<file path="src/rtl/fetch_pkg.sv">
// Shared pipeline types for the fetch stage: buffered entry layout, reset PC
// and instruction-bus field widths.
package fetch_pkg;

    typedef logic [63:0] u64;
    typedef logic [31:0] u32;

    localparam int IBUS_ADDR_W = 64;
    localparam int IBUS_DATA_W = 32;

    localparam u64 PCINIT = 64'h0000_0000_8000_0000;

    typedef struct packed {
        u64 pc;
        u32 instr;
    } fetch_entry_t;

    // Sequential fetch address; wraps modulo 2^64.
    function automatic u64 pc_next(input u64 pc);
        return pc + 64'd4;
    endfunction

endpackage

</file>
<file path="src/rtl/fetch_buffer.sv">
// Small shift-style FIFO holding fetched {pc, instr} pairs for decode, plus a
// checker module that flags any push into a full buffer without a pop.
module fetch_buffer_checker #(
    parameter int DEPTH = 1,
    parameter int CNT_W = 1
) (
    input logic             clk,
    input logic             reset,
    input logic             push,
    input logic             pop,
    input logic             flush,
    input logic [CNT_W-1:0] count
);

    overflow_a: assert property (@(posedge clk) disable iff (reset)
        !(push && !pop && !flush && (count == CNT_W'(DEPTH))));

endmodule

module fetch_buffer import fetch_pkg::*; #(
    parameter int DEPTH = 1,
    parameter int CNT_W = $clog2(DEPTH + 1)
) (
    input  logic             clk,
    input  logic             reset,
    input  logic             push,
    input  fetch_entry_t     entry_in,
    input  logic             pop,
    input  logic             flush,
    output logic [CNT_W-1:0] count,
    output fetch_entry_t     head
);

    fetch_entry_t     mem_r   [DEPTH];
    fetch_entry_t     shift_s [DEPTH];
    fetch_entry_t     next_s  [DEPTH];
    logic [CNT_W-1:0] count_r;
    logic [CNT_W-1:0] wr_idx_s;
    logic             pop_s;

    // Next storage image: shift toward the head on pop, then write the tail slot.
    always_comb begin
        pop_s    = pop && (count_r != {CNT_W{1'b0}});
        wr_idx_s = count_r - CNT_W'(pop_s);
        for (int i = 0; i < DEPTH; i++) begin
            shift_s[i] = mem_r[i];
        end
        for (int i = 0; i < DEPTH - 1; i++) begin
            shift_s[i] = pop_s ? mem_r[i + 1] : mem_r[i];
        end
        for (int i = 0; i < DEPTH; i++) begin
            next_s[i] = (push && (int'(wr_idx_s) == i)) ? entry_in : shift_s[i];
        end
    end

    // Storage and occupancy; flush empties the buffer without touching storage.
    always_ff @(posedge clk or posedge reset) begin
        if (reset) begin
            for (int i = 0; i < DEPTH; i++) begin
                mem_r[i] <= {$bits(fetch_entry_t){1'b0}};
            end
            count_r <= {CNT_W{1'b0}};
        end else if (flush) begin
            count_r <= {CNT_W{1'b0}};
        end else begin
            for (int i = 0; i < DEPTH; i++) begin
                mem_r[i] <= next_s[i];
            end
            count_r <= count_r + CNT_W'(push) - CNT_W'(pop_s);
        end
    end

    assign count = count_r;
    assign head  = mem_r[0];

    fetch_buffer_checker #(.DEPTH(DEPTH), .CNT_W(CNT_W)) u_chk (
        .clk   (clk),
        .reset (reset),
        .push  (push),
        .pop   (pop_s),
        .flush (flush),
        .count (count_r)
    );

endmodule

</file>
<file path="src/rtl/fetch.sv">
// RV64 instruction-fetch stage: one outstanding bus read, buffered words to
// decode, redirect with drop of in-flight data. FETCH_PREFETCH_EN selects DEPTH=2.
module fetch import fetch_pkg::*; #(
    parameter logic [IBUS_ADDR_W-1:0] PC_INIT = PCINIT
) (
    input  logic                   clk,
    input  logic                   reset,
    output logic                   ireq_valid,
    output logic [IBUS_ADDR_W-1:0] ireq_addr,
    input  logic                   iresp_data_ok,
    input  logic [IBUS_DATA_W-1:0] iresp_data,
    input  logic                   redirect_valid,
    input  logic [IBUS_ADDR_W-1:0] redirect_pc,
    output logic                   out_valid,
    input  logic                   out_ready,
    output logic [63:0]            out_pc,
    output logic [31:0]            out_instr
);

`ifdef FETCH_PREFETCH_EN
    localparam int DEPTH = 2;
`else
    localparam int DEPTH = 1;
`endif
    localparam int CNT_W = $clog2(DEPTH + 1);

    logic [IBUS_ADDR_W-1:0] fpc_r;
    logic [IBUS_ADDR_W-1:0] addr_r;
    logic                   inflight_r;
    logic                   drop_r;

    logic [CNT_W-1:0]       count_s;
    fetch_entry_t           head_s;
    fetch_entry_t           push_entry_s;
    logic                   pop_s;
    logic                   done_s;
    logic                   push_s;
    logic                   bus_free_s;
    logic                   room_s;
    logic [IBUS_ADDR_W-1:0] fpc_adv_s;

    // Completion, push and issue qualification; room is judged after this cycle's pop and push.
    always_comb begin
        pop_s        = (count_s != {CNT_W{1'b0}}) && out_ready;
        done_s       = inflight_r && iresp_data_ok;
        push_s       = done_s && !drop_r && !redirect_valid;
        bus_free_s   = !inflight_r || iresp_data_ok;
        fpc_adv_s    = push_s ? pc_next(addr_r) : fpc_r;
        room_s       = (int'(count_s) + int'(push_s) - int'(pop_s) + 1) <= DEPTH;
        push_entry_s = '{pc: addr_r, instr: iresp_data};
    end

    // Fetch PC and bus request state; the address is frozen while a request is outstanding.
    always_ff @(posedge clk or posedge reset) begin
        if (reset) begin
            fpc_r      <= PC_INIT;
            addr_r     <= PC_INIT;
            inflight_r <= 1'b0;
            drop_r     <= 1'b0;
        end else if (redirect_valid) begin
            fpc_r <= redirect_pc;
            if (bus_free_s) begin
                inflight_r <= 1'b1;
                addr_r     <= redirect_pc;
                drop_r     <= 1'b0;
            end else begin
                drop_r <= 1'b1;
            end
        end else if (bus_free_s && room_s) begin
            inflight_r <= 1'b1;
            addr_r     <= fpc_adv_s;
            fpc_r      <= fpc_adv_s;
            drop_r     <= 1'b0;
        end else begin
            inflight_r <= inflight_r && !iresp_data_ok;
            fpc_r      <= fpc_adv_s;
            drop_r     <= drop_r && !iresp_data_ok;
        end
    end

    fetch_buffer #(.DEPTH(DEPTH), .CNT_W(CNT_W)) u_buf (
        .clk      (clk),
        .reset    (reset),
        .push     (push_s),
        .entry_in (push_entry_s),
        .pop      (pop_s),
        .flush    (redirect_valid),
        .count    (count_s),
        .head     (head_s)
    );

    assign ireq_valid = inflight_r;
    assign ireq_addr  = addr_r;
    assign out_valid  = (count_s != {CNT_W{1'b0}});
    assign out_pc     = head_s.pc;
    assign out_instr  = head_s.instr;

endmodule

</file>
<file path="config.mk">
export PLATFORM = ihp-sg13g2
export DESIGN_NAME = fetch
export DESIGN_NICKNAME = d
export VERILOG_FILES = /design/src/rtl/fetch_pkg.sv /design/src/rtl/fetch_buffer.sv /design/src/rtl/fetch.sv
export SDC_FILE = /design/constraint.sdc
export NUM_CORES = 1
export LEC_CHECK = 0
export ABC_AREA = 1
export BUFFER_PORTS_ARGS = -buffer_cell sg13g2_buf_1
export CORE_UTILIZATION = 47
export DETAILED_ROUTE_END_ITERATION = 8
export GPL_TIMING_DRIVEN = 0
export HOLD_SLACK_MARGIN = 0.02
export PLACE_DENSITY_LB_ADDON = 0.05
export SYNTH_ARGS = -nofsm -noshare
export SYNTH_HDL_FRONTEND = slang
export SYNTH_SLANG_ARGS = --single-unit
export TNS_END_PERCENT = 50
</file>
<file path="constraint.sdc">
create_clock -name clk -period 6.2 [get_ports clk]
set_input_delay 1.24 -clock clk [delete_from_list [all_inputs] [get_ports clk]]
set_output_delay 1.24 -clock clk [all_outputs]
set_load 0.02 [all_outputs]
</file>
After elaboration in Yosys (flattened, before gate mapping)

Cells that the tools add are included.

Flip-flop bits (word level): 227
Input port bits: 101
Output and inout bits: 162
Word-level logic and storage cells: 47

Add/subtract/negate cells: 7
$lt $le $gt $ge: 1
Equality and inequality tests: 1
Muxes and demuxes: 12
Bitwise logic cells: 2
Reduce and logical (&&, ||, !) cells: 17

Operators with widths:

| kind                    | count |
|---|---|
| $mux W64                | 5 |
| $add A64 B3 Y64 const B | 1 |
| $logic_and A1 B1 Y1     | 9 |
| $mux W1                 | 7 |
| $add A3 B2 Y4 const B   | 1 |
| $le A4 B2 Y1 const B    | 1 |
| $logic_not A1 Y1        | 4 |
| $reduce_and A2 Y1       | 2 |
| $sub A2 B1 Y3           | 1 |
| $add A1 B1 Y2           | 1 |
| $ne A2 B1 Y1 const B    | 1 |
| $not A1 Y1              | 2 |
| $reduce_bool A2 Y1      | 1 |
| $sub A1 B1 Y1           | 2 |
| $add A1 B1 Y1           | 1 |
| $logic_or A1 B1 Y1      | 1 |

Logic depth before layout (Yosys ltp)

Gate-level depths: netlist (run 1).

Depth in word-level cells: 10
Gate-level depth with buffers: 21
Gate-level depth less buffers: 20

Cells and area by module

Synthesis (run 1) repeated with hierarchy kept, for this count alone.

Cell total of the unflattened synthesis: 1220
Area, all modules: 19584.4 µm²

By module, submodules not included:

| module       | instances | cells each | area each (µm²) | seq. area each (µm²) |
|---|---|---|---|---|
| fetch        | 1         | 794        | 11920.4         | 6368.5 |
| fetch_buffer | 1         | 426        | 7664.0          | 4751.9 |

Worst setup path after synthesis (run 1)

OpenSTA, ideal clock, no wires.

Kind: input -> register
Start point: in redirect_valid
End point: reg addr_r[0], in the netlist ireq_addr[0]
Setup time: 0.130 ns
Data arrival time: 2.261 ns
Data required time: 6.070 ns
Slack: 3.809 ns
Stages on the path: 9
Buffers on the path: 4
Cell sequence: buf_1 > nor4_1 > buf_1 > nor2_1 > nand2_1 > inv_1 > buf_1 > buf_1 > o21ai_1

Word-level cells in the longest chain between the ends: 9
Elaborated cells on any way between the ends: 13
Classes of those cells: add/sub (3); order compare (1); eq/ne (1); mux (3); reduce/logical (5)

Ends and longest elaborated chain:

| element                      | line        | RTL |
|---|---|---|
| from (decl)                  | fetch.sv:12 | `input logic redirect_valid,` |
| $logic_not A1 Y1             | fetch.sv:46 | `push_s = done_s && !drop_r && !redirect_valid;` |
| $logic_and A1 B1 Y1          | fetch.sv:46 |  |
| $add A1 B1 Y2                | fetch.sv:49 | `room_s = (int'(count_s) + int'(push_s) - int'(pop_s) + 1) <= DEPTH;` |
| $sub A2 B1 Y3                | fetch.sv:49 |  |
| $add A3 B2 Y4                | fetch.sv:49 |  |
| $le A4 B2 Y1                 | fetch.sv:49 |  |
| $logic_and A1 B1 Y1          | fetch.sv:69 | `end else if (bus_free_s && room_s) begin` |
| $reduce_bool A2 Y1 (no line) | -           |  |
| $reduce_and A2 Y1 (no line)  | -           |  |
| to (signal assigned)         | fetch.sv:64 | `addr_r <= redirect_pc;` |
| to (signal assigned)         | fetch.sv:71 | `addr_r <= fpc_adv_s;` |
| to (decl)                    | fetch.sv:28 | `logic [IBUS_ADDR_W-1:0] addr_r;` |

Several ways; a longest one is shown, not always the timed one. The select of a mux whose other input is x is not followed.
A chain may end at the register's enable or synchronous reset.

Worst setup path in the final report (run 1)

Start point: in iresp_data_ok
End point: reg addr_r[31], in the netlist ireq_addr[31]

Word-level cells in the longest chain between the ends: 10
Elaborated cells on any way between the ends: 15
Classes of those cells: add/sub (3); order compare (1); eq/ne (1); mux (3); reduce/logical (7)

Ends and longest elaborated chain:

| element                          | line        | RTL |
|---|---|---|
| from (decl)                      | fetch.sv:10 | `input logic iresp_data_ok,` |
| $logic_and A1 B1 Y1              | fetch.sv:45 | `done_s = inflight_r && iresp_data_ok;` |
| $logic_and A1 B1 Y1 (2 in a row) | fetch.sv:46 |  |
| $add A1 B1 Y2                    | fetch.sv:49 |  |
| $sub A2 B1 Y3                    | fetch.sv:49 |  |
| $add A3 B2 Y4                    | fetch.sv:49 |  |
| $le A4 B2 Y1                     | fetch.sv:49 |  |
| $logic_and A1 B1 Y1              | fetch.sv:69 |  |
| $reduce_bool A2 Y1 (no line)     | -           |  |
| $reduce_and A2 Y1 (no line)      | -           |  |

Several ways; a longest one is shown, not always the timed one. The select of a mux whose other input is x is not followed.

==> results of run 1 <==
[where the power goes]
group	total [uW]	internal [uW]	switching [uW]
sequential	2530	2410	119
clock	1320	878	441
combinational	762	243	519
[cell usage after synthesis]
library cell,number
nor2b_2,1
nand3_1,31
xnor2_1,12
nor3_1,14
nand2_2,10
nand2b_1,5
dfrbpq_1,227
nand2_1,234
a21oi_1,18
a221oi_1,1
a21o_1,2
buf_2,1
nor2_1,41
a22oi_1,57
buf_1,54
nor4_1,3
buf_4,1
nand4_1,11
o21ai_1,167
inv_2,2
nor2b_1,2
and2_1,3
and3_1,1
inv_4,1
nor2_2,3
mux2_1,33
nor3_2,6
inv_1,100
[placed cells by master (no fill, tap or decap), types with 5 or more instances in the layout]
cell and count:
nand2b_1 5, dfrbpq_1 227, nand4_1 11, o21ai_1 167
inv_1 100, buf_1 402, a22oi_1 57, mux2_1 33
nand2_2 10, nor3_2 6, nand3_1 31, nor2_1 41
a21oi_1 18, buf_8 9, nand2_1 234, nor3_1 14
xnor2_1 12, buf_16 33
[sequential cells by signal, summed over array words and instances (netlist names)]
register,count
u_buf.head,96
fpc_r,64
ireq_addr,64
drop_r,1
ireq_valid,1
u_buf.count,1
[per-stage QoR]
stage               std cells  area (sq um)  setup WS [ps]  hold slack (ps)
global placement         1302         20000           -730              277
floorplan                1041         18100            911              285
global route             1431         22400           2940              300
CTS                      1430         22400           3100              287
detailed placement       1388         20600           2790              279
finish                   1431         22400           3150              282
[metal layers]
metal	wire, microns	GRT usage [%]
Metal2	23200	26.2
Metal3	22400	19.3
Metal4	782	0
Metal5	0	0
[final timing paths]
kind	from	slack, ps	to	cells after the start
max	iresp_data_ok	3150	ireq_addr[31]$_DFFE_PP1P_	13
min	u_buf.head[89]$_DFFE_PP0P_	280	u_buf.head[89]$_DFFE_PP0P_	2
max reg2reg	ireq_addr[3]$_DFFE_PP0P_	3360	ireq_addr[63]$_DFFE_PP0P_	18
min reg2reg	u_buf.head[89]$_DFFE_PP0P_	280	u_buf.head[89]$_DFFE_PP0P_	2
max in group asynchronous	reset	3920	u_buf.head[75]$_DFFE_PP0P_	7
min in group asynchronous	reset	1530	u_buf.head[54]$_DFFE_PP0P_	4
[critical path: stages]
cell and delay, ps:
buf_1 70, inv_1 70, nor4_1 60, buf_1 100, buf_1 170, nor2_1 120, nand2_1 160, inv_1 240
buf_1 180, buf_1 260, buf_1 200, buf_1 240, o21ai_1 100
[logic make-up (layout without fill, tap and decap cells)]
logic type,after synthesis,count (layout),synth area share (%)
simple gates,365,365,16.1
compound gates,245,245,12.9
flops,227,227,61.3
buf+inv,159,549,5.43
mux,33,33,3.30
xor+xnor,12,12,0.961
[cell type report]
class | instances | share of cell area, %
buffer | 56 | 1.86
inverter | 103 | 2.55
sequential | 227 | 49.7
multi-input combinational | 655 | 26.9
clock buffer | 42 | 7.64
timing repair buffer | 348 | 11.3
==> flow_metrics.env, run 1 <==
export IMPL_ir_worst_vdd_uv=4250
export IMPL_finalHoldViolations=0
export IMPL_worst_slew_pin_slew_ps=376
export IMPL_relSlewSlack_pct=85.0
export IMPL_cp_end_kind="register"
export IMPL_critPathKind="in2reg"
export IMPL_cts_htree_levels=3
export IMPL_syn_nets=1142
export IMPL_leakagePower_uw=1.10
export IMPL_drc=0
export IMPL_crit_path_max_fanout=8
export IMPL_yosysTopAreaCell="dfrbpq_1"
export IMPL_antenna_cells=0
export IMPL_grt_max_degree=11
export IMPL_start_kind="input pin"
export IMPL_cts_resized=0
export IMPL_cts_tree="done"
export IMPL_ys_seq_area_share_pct=61.3
export IMPL_maxCapViolCount=0
export IMPL_cts_inserted_buffers=38
export IMPL_hpwl_microns=36900
export IMPL_antenna_found_initial=0
export IMPL_ys_warn_count=1
export IMPL_tapCellCount=0
export IMPL_clockBufferDepth=3
export IMPL_worstHoldPathType="reg2reg"
export IMPL_placeableCoreArea_sq_um=37800
export IMPL_fill_cells=2008
export IMPL_drive_above_1_share_pct=4.68
export IMPL_ios=263
export IMPL_critPathArrivalTime_ps=3220
export IMPL_place_congestion=0.556
export IMPL_ys_ff_latch=227
export IMPL_syn2layout_area_growth_pct=23.4
export IMPL_seq_area_sq_um=11100
export IMPL_tns_ps=0
export IMPL_grt_total_usage_pct=11.2
export IMPL_max_freq_ghz=0.328
export IMPL_post_cts_repair_setup_buffers=0
export IMPL_overflow=0
export IMPL_initial_core_util_pct=48.0
export IMPL_wirelength_microns=46300
export IMPL_clock_latency_ps=290
export IMPL_cp_required_ps=6370
export IMPL_final_util_pct=59.2
export IMPL_rsz0062_at_grt="no"
export IMPL_multi_input_area_sq_um=6020
export IMPL_synthTopCellsByArea="dfrbpq_1 (61%), nand2_1 (9.4%), o21ai_1 (8.4%)"
export IMPL_die_area_sq_um=53500
export IMPL_antenna_left=0
export IMPL_avgRoutedWirePerCell_microns=32.4
export IMPL_clkSlewWorstSetupHoldPaths_ps=30
export IMPL_status="finished clean"
export IMPL_setup_viol=0
export IMPL_power_density_nw_per_um2=206
export IMPL_drv_fanout=0
export IMPL_maxSlewViolCount=0
export IMPL_root_buffer="buf_8"
export IMPL_fin_crit_sh_pct=49.2
export IMPL_yosysTopAreaCellShare_pct=61.3
export IMPL_cts_hold_buffers=0
export IMPL_period_minus_slack_ps=3050
export IMPL_grt_pass1_vias=9106
export IMPL_final_nets=1530
export IMPL_drtIter0Drc=431
export IMPL_skew_ps=7.35
export IMPL_port_buffers=261
export IMPL_yosysUniqueCellTypes=28
export IMPL_synth_area_sq_um=18100
export IMPL_via_count=8622
export IMPL_grt_first_pass_wirelength_microns=68400
export IMPL_power_uw=4610
export IMPL_avgSynthCellArea_sq_um=17.4
export IMPL_clock_sinks=227
export IMPL_rows=51
export IMPL_synthCells=1041
export IMPL_die_w_microns=231
export IMPL_via_per_inst=6.03
export IMPL_drt_first_pass_iters=4
export IMPL_die_height_microns=231
No activity file was read; power rests on OpenSTA's default activity.
==> run 2, diff against run 1 <==
==> constraint.sdc (replaced) <==
create_clock -name clk -period 2.7 [get_ports clk]
set_input_delay 0.54 -clock clk [delete_from_list [all_inputs] [get_ports clk]]
set_output_delay 0.54 -clock clk [all_outputs]
set_load 0.02 [all_outputs]
==> run 2 against run 1 <==
  * Non-clock buffer count grew 13
  * Utilization up 0.37 points
  * Cell count rose by 0.91%
  * Design area grew 0.63%
  * Global-route usage hardly changed
  * Worst setup slack worse by 3000 ps
  * Critical path type is now reg2reg
  * Largest cell class unchanged
==> flow_metrics.env, run 2 (synthesis gave the netlist of run 1 again) <==
export IMPL_cts_inserted_buffers=38
export IMPL_antenna_found_initial=0
export IMPL_grt_pass1_vias=9081
export IMPL_die_height_microns=231
export IMPL_worstHoldPathType="reg2reg"
export IMPL_overflow=0
export IMPL_pwr_share_clk_pct=28.6
export IMPL_placeableCoreArea_sq_um=37800
export IMPL_ios=263
export IMPL_leakagePower_uw=1.08
export IMPL_relSlewSlack_pct=86.6
export IMPL_rows=51
export IMPL_power_switching_uw=2470
export IMPL_holdWs_ps=283
export IMPL_crit_path_max_fanout=5
export IMPL_drtIter0Drc=468
export IMPL_fin_crit_sh_pct=93.3
export IMPL_drt_first_pass_iters=4
export IMPL_setup_viol=0
export IMPL_skew_ps=9.75
export IMPL_seq_area_sq_um=11100
export IMPL_tns_ps=0
export IMPL_clkSlewWorstSetupHoldPaths_ps=30
export IMPL_maxSlewViolCount=0
export IMPL_p_int_uw=8110
export IMPL_tapCellCount=0
export IMPL_maxCapViolCount=0
export IMPL_drv_fanout=0
export IMPL_grt_max_degree=11
export IMPL_drc=0
export IMPL_clock_sinks=227
export IMPL_clock_latency_ps=290
export IMPL_ir_worst_vdd_uv=9020
export IMPL_critPathArrivalTime_ps=2680
export IMPL_cp_required_ps=2860
export IMPL_seq_power_share_pct=54.9
export IMPL_switching_share_pct=23.3
export IMPL_grt_total_usage_pct=11.3
export IMPL_status="finished clean"
export IMPL_die_area_sq_um=53500
export IMPL_final_cell_mix="buf_1 (413), nand2_1 (234), dfrbpq_1 (225)"
export IMPL_drive_above_1_share_pct=5.33
export IMPL_root_buffer="buf_8"
export IMPL_cp_slowest_cell="dfrbpq_2"
export IMPL_clockBufferDepth=3
export IMPL_cts_tree="done"
export IMPL_antenna_cells=0
export IMPL_multi_input_area_sq_um=6060
export IMPL_via_per_inst=5.97
export IMPL_syn2layout_area_growth_pct=24.1
export IMPL_cp_end_kind="register"
export IMPL_antenna_left=0
export IMPL_period_minus_slack_ps=2520
export IMPL_fill_cells=2037
export IMPL_grt_first_pass_wirelength_microns=68800
export IMPL_hpwl_microns=36700
export IMPL_initial_core_util_pct=48.0
export IMPL_final_common_cell="buf_1"
export IMPL_start_kind="register"
export IMPL_worst_slew_pin_slew_ps=337
export IMPL_finalHoldViolations=0
export IMPL_place_congestion=0.553
export IMPL_avgRoutedWirePerCell_microns=32.1
export IMPL_crit_top_cell="nand2_2"
export IMPL_p_comb_share_pct=16.5
export IMPL_max_freq_ghz=0.397
export IMPL_via_count=8615
export IMPL_max_stage_delay_ps=210
export IMPL_die_w_microns=231
export IMPL_power_density_nw_per_um2=470
export IMPL_port_buffers=261
export IMPL_largest_reg_flops=96
export IMPL_critPathKind="reg2reg"
export IMPL_final_nets=1543
export IMPL_crit_chain="nand2_2 -> nor3_2 -> nand4_1 -> nor3_2 -> nand4_1 -> buf_4 -> nor3_2 -> nand2_2 -> nor2_2 -> nand3_1 -> nor2b_2 -> nand2_2 -> nor2_2 -> nand2_2 -> inv_4 -> nand3_1 -> nand2_1 -> nand2_2 -> nand2_2 -> nand2_2 -> o21ai_1"
export IMPL_cts_htree_levels=3
export IMPL_wirelength_microns=46300
run 2: cell types whose count changed in the layout (fill, tap and decap cells not counted), moves of 2 or more:
cell / before / now
nor2b_2: 1 / 3
dfrbpq_2: 0 / 2
nor3_1: 14 / 12
dfrbpq_1: 227 / 225
nor3_2: 6 / 8
nor2b_1: 2 / 0
buf_1: 402 / 413
run 2: power by group through the flow:
stage	combinational [uW]	clock (uW)	sequential (uW)
finish	1740	3030	5810
CTS	1770	3050	5810
floorplan	677	0	6180
detailed placement	1760	0	5840
global route	1930	3170	5870
global placement	1700	0	5860
run 2: layout make-up:
class,count,share of cell area [%]
buffer,56,1.88
clock buffer,42,7.59
inverter,103,2.54
multi-input combinational,655,26.9
sequential,227,49.4
timing repair buffer,361,11.6
run 2: through the flow:
step / setup WS (ps) / power (uW) / util [%] / instances / instance area [sq um]
after floorplan: 5.41 / 6860 / - / 1041 / 18100
after global placement: -924 / 7560 / 53.0 / 1302 / 20000
after detailed placement: -172 / 7590 / 54.7 / 1388 / 20600
after CTS: 27.0 / 10600 / 59.3 / 1433 / 22400
after global routing: -21.6 / 11000 / 59.6 / 1444 / 22500
final: 182 / 10600 / 59.6 / 1444 / 22500
run 2: layer usage:
metal   track usage (%)  wire length (microns)
Metal4                0                    879
Metal3             19.2                  22100
Metal2             26.6                  23300
Metal5                0                      0
run 2: path summary, 6_finish.rpt:
path / start / endpoint / slack [ps] / cells after the start
setup / recovery: ireq_addr[2]$_DFFE_PP0P_ / ireq_addr[47]$_DFFE_PP0P_ / 180 / 21
hold / removal: u_buf.head[94]$_DFFE_PP0P_ / u_buf.head[94]$_DFFE_PP0P_ / 280 / 2
setup reg to reg: ireq_addr[2]$_DFFE_PP0P_ / ireq_addr[47]$_DFFE_PP0P_ / 180 / 21
hold reg to reg: u_buf.head[94]$_DFFE_PP0P_ / u_buf.head[94]$_DFFE_PP0P_ / 280 / 2
max in group asynchronous: reset / fpc_r[18]$_DFF_PP0_ / 1230 / 6
min in group asynchronous: reset / u_buf.head[54]$_DFFE_PP0P_ / 850 / 4
run 2: critical path: cells and delay by family, from the launching register on:
| family | cells | cell delay (ps) |
|---|---|---|
| AO/OA/AOI/OAI | 1 | 40 |
| flip-flops | 1 | 210 |
| buffers and inverters | 2 | 170 |
| AND/OR/NAND/NOR | 18 | 1970 |
run 2: repair_timing:
action	CTS	global route
setup endpoints to repair	12	40
setup buffers	3	10
pin swaps	2	11
hold buffers	0	0
resized for setup	1	8
==> run 3, diff against run 2 <==
--- a/config.mk
+++ b/config.mk
@@ -7,11 +7,13 @@
 export LEC_CHECK = 0
 export ABC_AREA = 1
 export BUFFER_PORTS_ARGS = -buffer_cell sg13g2_buf_1
-export CORE_UTILIZATION = 47
+export CELL_PAD_IN_SITES_DETAIL_PLACEMENT = 0
+export CELL_PAD_IN_SITES_GLOBAL_PLACEMENT = 1
+export CORE_UTILIZATION = 38
 export DETAILED_ROUTE_END_ITERATION = 8
 export GPL_TIMING_DRIVEN = 0
 export HOLD_SLACK_MARGIN = 0.02
-export PLACE_DENSITY_LB_ADDON = 0.05
+export PLACE_DENSITY_LB_ADDON = 0.25
 export SYNTH_ARGS = -nofsm -noshare
 export SYNTH_HDL_FRONTEND = slang
 export SYNTH_SLANG_ARGS = --single-unit
==> run 3 against run 2 <==
  * Sequential share of layout area hardly changed
  * Routed wire length increased by 5.4%
  * Clock-buffer cell count is the same
  * First-iteration DRC count is 23% lower
  * Worst setup slack improved by 6.7 ps
  * Critical path depth grew 2
  * Cell count about the same
==> flow_metrics.env, run 3 (synthesis gave the netlist of run 1 again) <==
export IMPL_status="finished clean"
export IMPL_period_minus_slack_ps=2510
export IMPL_reg2reg_to="ireq_addr[46]$_DFFE_PP0P_"
export IMPL_drv_fanout=0
export IMPL_final_common_cell="buf_1"
export IMPL_final_nets=1542
export IMPL_antenna_cells=0
export IMPL_via_per_inst=5.96
export IMPL_antenna_left=0
export IMPL_place_congestion=0.538
export IMPL_placeableCoreArea_sq_um=47000
export IMPL_rows=57
export IMPL_clockBufferDepth=3
export IMPL_post_place_ws_ps=-190
export IMPL_cts_htree_levels=3
export IMPL_clock_sinks=227
export IMPL_grt_total_usage_pct=9.89
export IMPL_syn2layout_area_growth_pct=24.1
export IMPL_r2r_slack_ps=190
export IMPL_leakagePower_uw=1.65
export IMPL_largest_reg_flops=96
export IMPL_power_density_nw_per_um2=472
export IMPL_cts_tree="done"
export IMPL_cts_inserted_buffers=38
export IMPL_ios=263
export IMPL_relSlewSlack_pct=87.6
export IMPL_max_freq_ghz=0.398
export IMPL_cts_hold_buffers=0
export IMPL_setup_viol=0
export IMPL_wirelength_microns=48800
export IMPL_final_util_pct=47.9
export IMPL_clock_latency_ps=300
export IMPL_drive_above_1_share_pct=5.34
export IMPL_die_w_microns=253
export IMPL_initial_core_util_pct=38.6
export IMPL_drtIter0Drc=360
export IMPL_hp_start="u_buf.head[82]$_DFFE_PP0P_"
export IMPL_place_area_sq_um=20700
export IMPL_die_height_microns=253
export IMPL_finalHoldViolations=0
export IMPL_antenna_found_initial=0
export IMPL_grt_max_degree=9
export IMPL_path_depth=23
export IMPL_tapCellCount=0
export IMPL_worstHoldPathType="reg2reg"
export IMPL_crit_chain="nand2_2 -> nor3_2 -> nand4_1 -> buf_2 -> nor3_2 -> nand4_1 -> buf_4 -> nor3_2 -> nand2_2 -> nor2_2 -> nand3_1 -> buf_4 -> nor2b_2 -> nand2_2 -> nor2_2 -> nand2_2 -> inv_4 -> nand2_1 -> nand2_1 -> nand3_1 -> nand2_2 -> nand2_2 -> o21ai_1"
export IMPL_stdcell_area_sq_um=22500
export IMPL_root_buffer="buf_8"
export IMPL_final_cell_mix="buf_1 (411), nand2_1 (234), dfrbpq_1 (227)"
export IMPL_whs_path_depth=2
export IMPL_overflow=0
export IMPL_cp_buffers_inverters=4
export IMPL_drt_first_pass_iters=4
export IMPL_holdPathEnd="u_buf.head[82]$_DFFE_PP0P_"
export IMPL_hpwl_microns=39000
export IMPL_rsz0062_at_grt="yes"
export IMPL_critPathKind="reg2reg"
export IMPL_fin_crit_sh_pct=93.0
export IMPL_reg2regPathDepth=23
export IMPL_drc=0
export IMPL_start_kind="register"
export IMPL_maxCapViolCount=0
export IMPL_crit_path_max_fanout=5
export IMPL_clkSlewWorstSetupHoldPaths_ps=30
export IMPL_avgRoutedWirePerCell_microns=33.8
export IMPL_cp_required_ps=2860
export IMPL_die_area_sq_um=64200
export IMPL_skew_ps=10.7
export IMPL_max_stage_delay_ps=230
export IMPL_critPathArrivalTime_ps=2670
export IMPL_crit_top_cell="nand2_2"
export IMPL_critPathTopFamily="simple AND/OR/NAND/NOR gates"
export IMPL_fin_ws_ps=189
export IMPL_ir_worst_vdd_uv=21400
export IMPL_reg2reg_from="ireq_addr[3]$_DFFE_PP0P_"
export IMPL_port_buffers=261
export IMPL_cp_end_kind="register"
export IMPL_worst_slew_pin_slew_ps=311
export IMPL_maxSlewViolCount=0
export IMPL_cp_slowest_cell="dfrbpq_1"
export IMPL_grt_pass1_vias=9271
export IMPL_grt_first_pass_wirelength_microns=71500
export IMPL_via_count=8604
[run 3: area by class of cell]
type | count | area [sq um]
fill | 2803 | 24500
sequential | 227 | 11100
multi-input combinational | 655 | 6060
timing repair buffer | 360 | 2620
clock buffer | 42 | 1710
inverter | 103 | 573
buffer | 56 | 415
[run 3: worst max-delay path by stage]
stage,slack (ps),end,start
5_1_grt,-30,ireq_addr[46]$_DFFE_PP0P_,ireq_addr[3]$_DFFE_PP0P_
4_1_cts,30,ireq_addr[56]$_DFFE_PP0P_,ireq_addr[3]$_DFFE_PP0P_
6_report,190,ireq_addr[46]$_DFFE_PP0P_,ireq_addr[3]$_DFFE_PP0P_
3_5_place_dp,-190,ireq_addr[16]$_DFFE_PP0P_,iresp_data_ok
3_3_place_gp,-990,u_buf.head[74]$_DFFE_PP0P_,reset
2_1_floorplan,5,drop_r$_DFF_PP0_,reset
[run 3: power breakdown]
part / internal (uW) / switching (uW)
Clock: 2020 / 1030
Combinational: 558 / 1190
Sequential: 5530 / 280
[run 3: worst reg2reg max path, delay by kind of cell, from the launching register on]
family | cells | stage delay [ps]
buffers and inverters | 4 | 390
AO/OA/AOI/OAI | 1 | 50
AND/OR/NAND/NOR | 18 | 1720
flip-flops | 1 | 230
[run 3: layer usage]
metal	share of wire, %	routed length [microns]	GRT usage (%)	up-vias
Metal1	-	-	-	4457
Metal2	51	24800	23.3	4050
Metal3	48	23400	16.9	97
Metal4	1.2	586	0	0
Metal5	0	0	0	-
[run 3: repair_timing]
action,in CTS,in global routing
pin swaps,1,3
endpoints found under the setup margin,17,51
cloned,0,0
setup buffers,4,7
resized for setup,1,5
[run 3: per-stage QoR]
step	setup TNS (ps)	hold slack (ps)	total power, uW	std cells
2_1_floorplan	0	285	6860	1041
3_3_place_gp	-199870	277	7590	1302
3_5_place_dp	-7140	280	7620	1390
4_1_cts	0	288	10700	1436
5_1_grt	-50.8	299	11000	1443
6_report	0	283	10600	1443
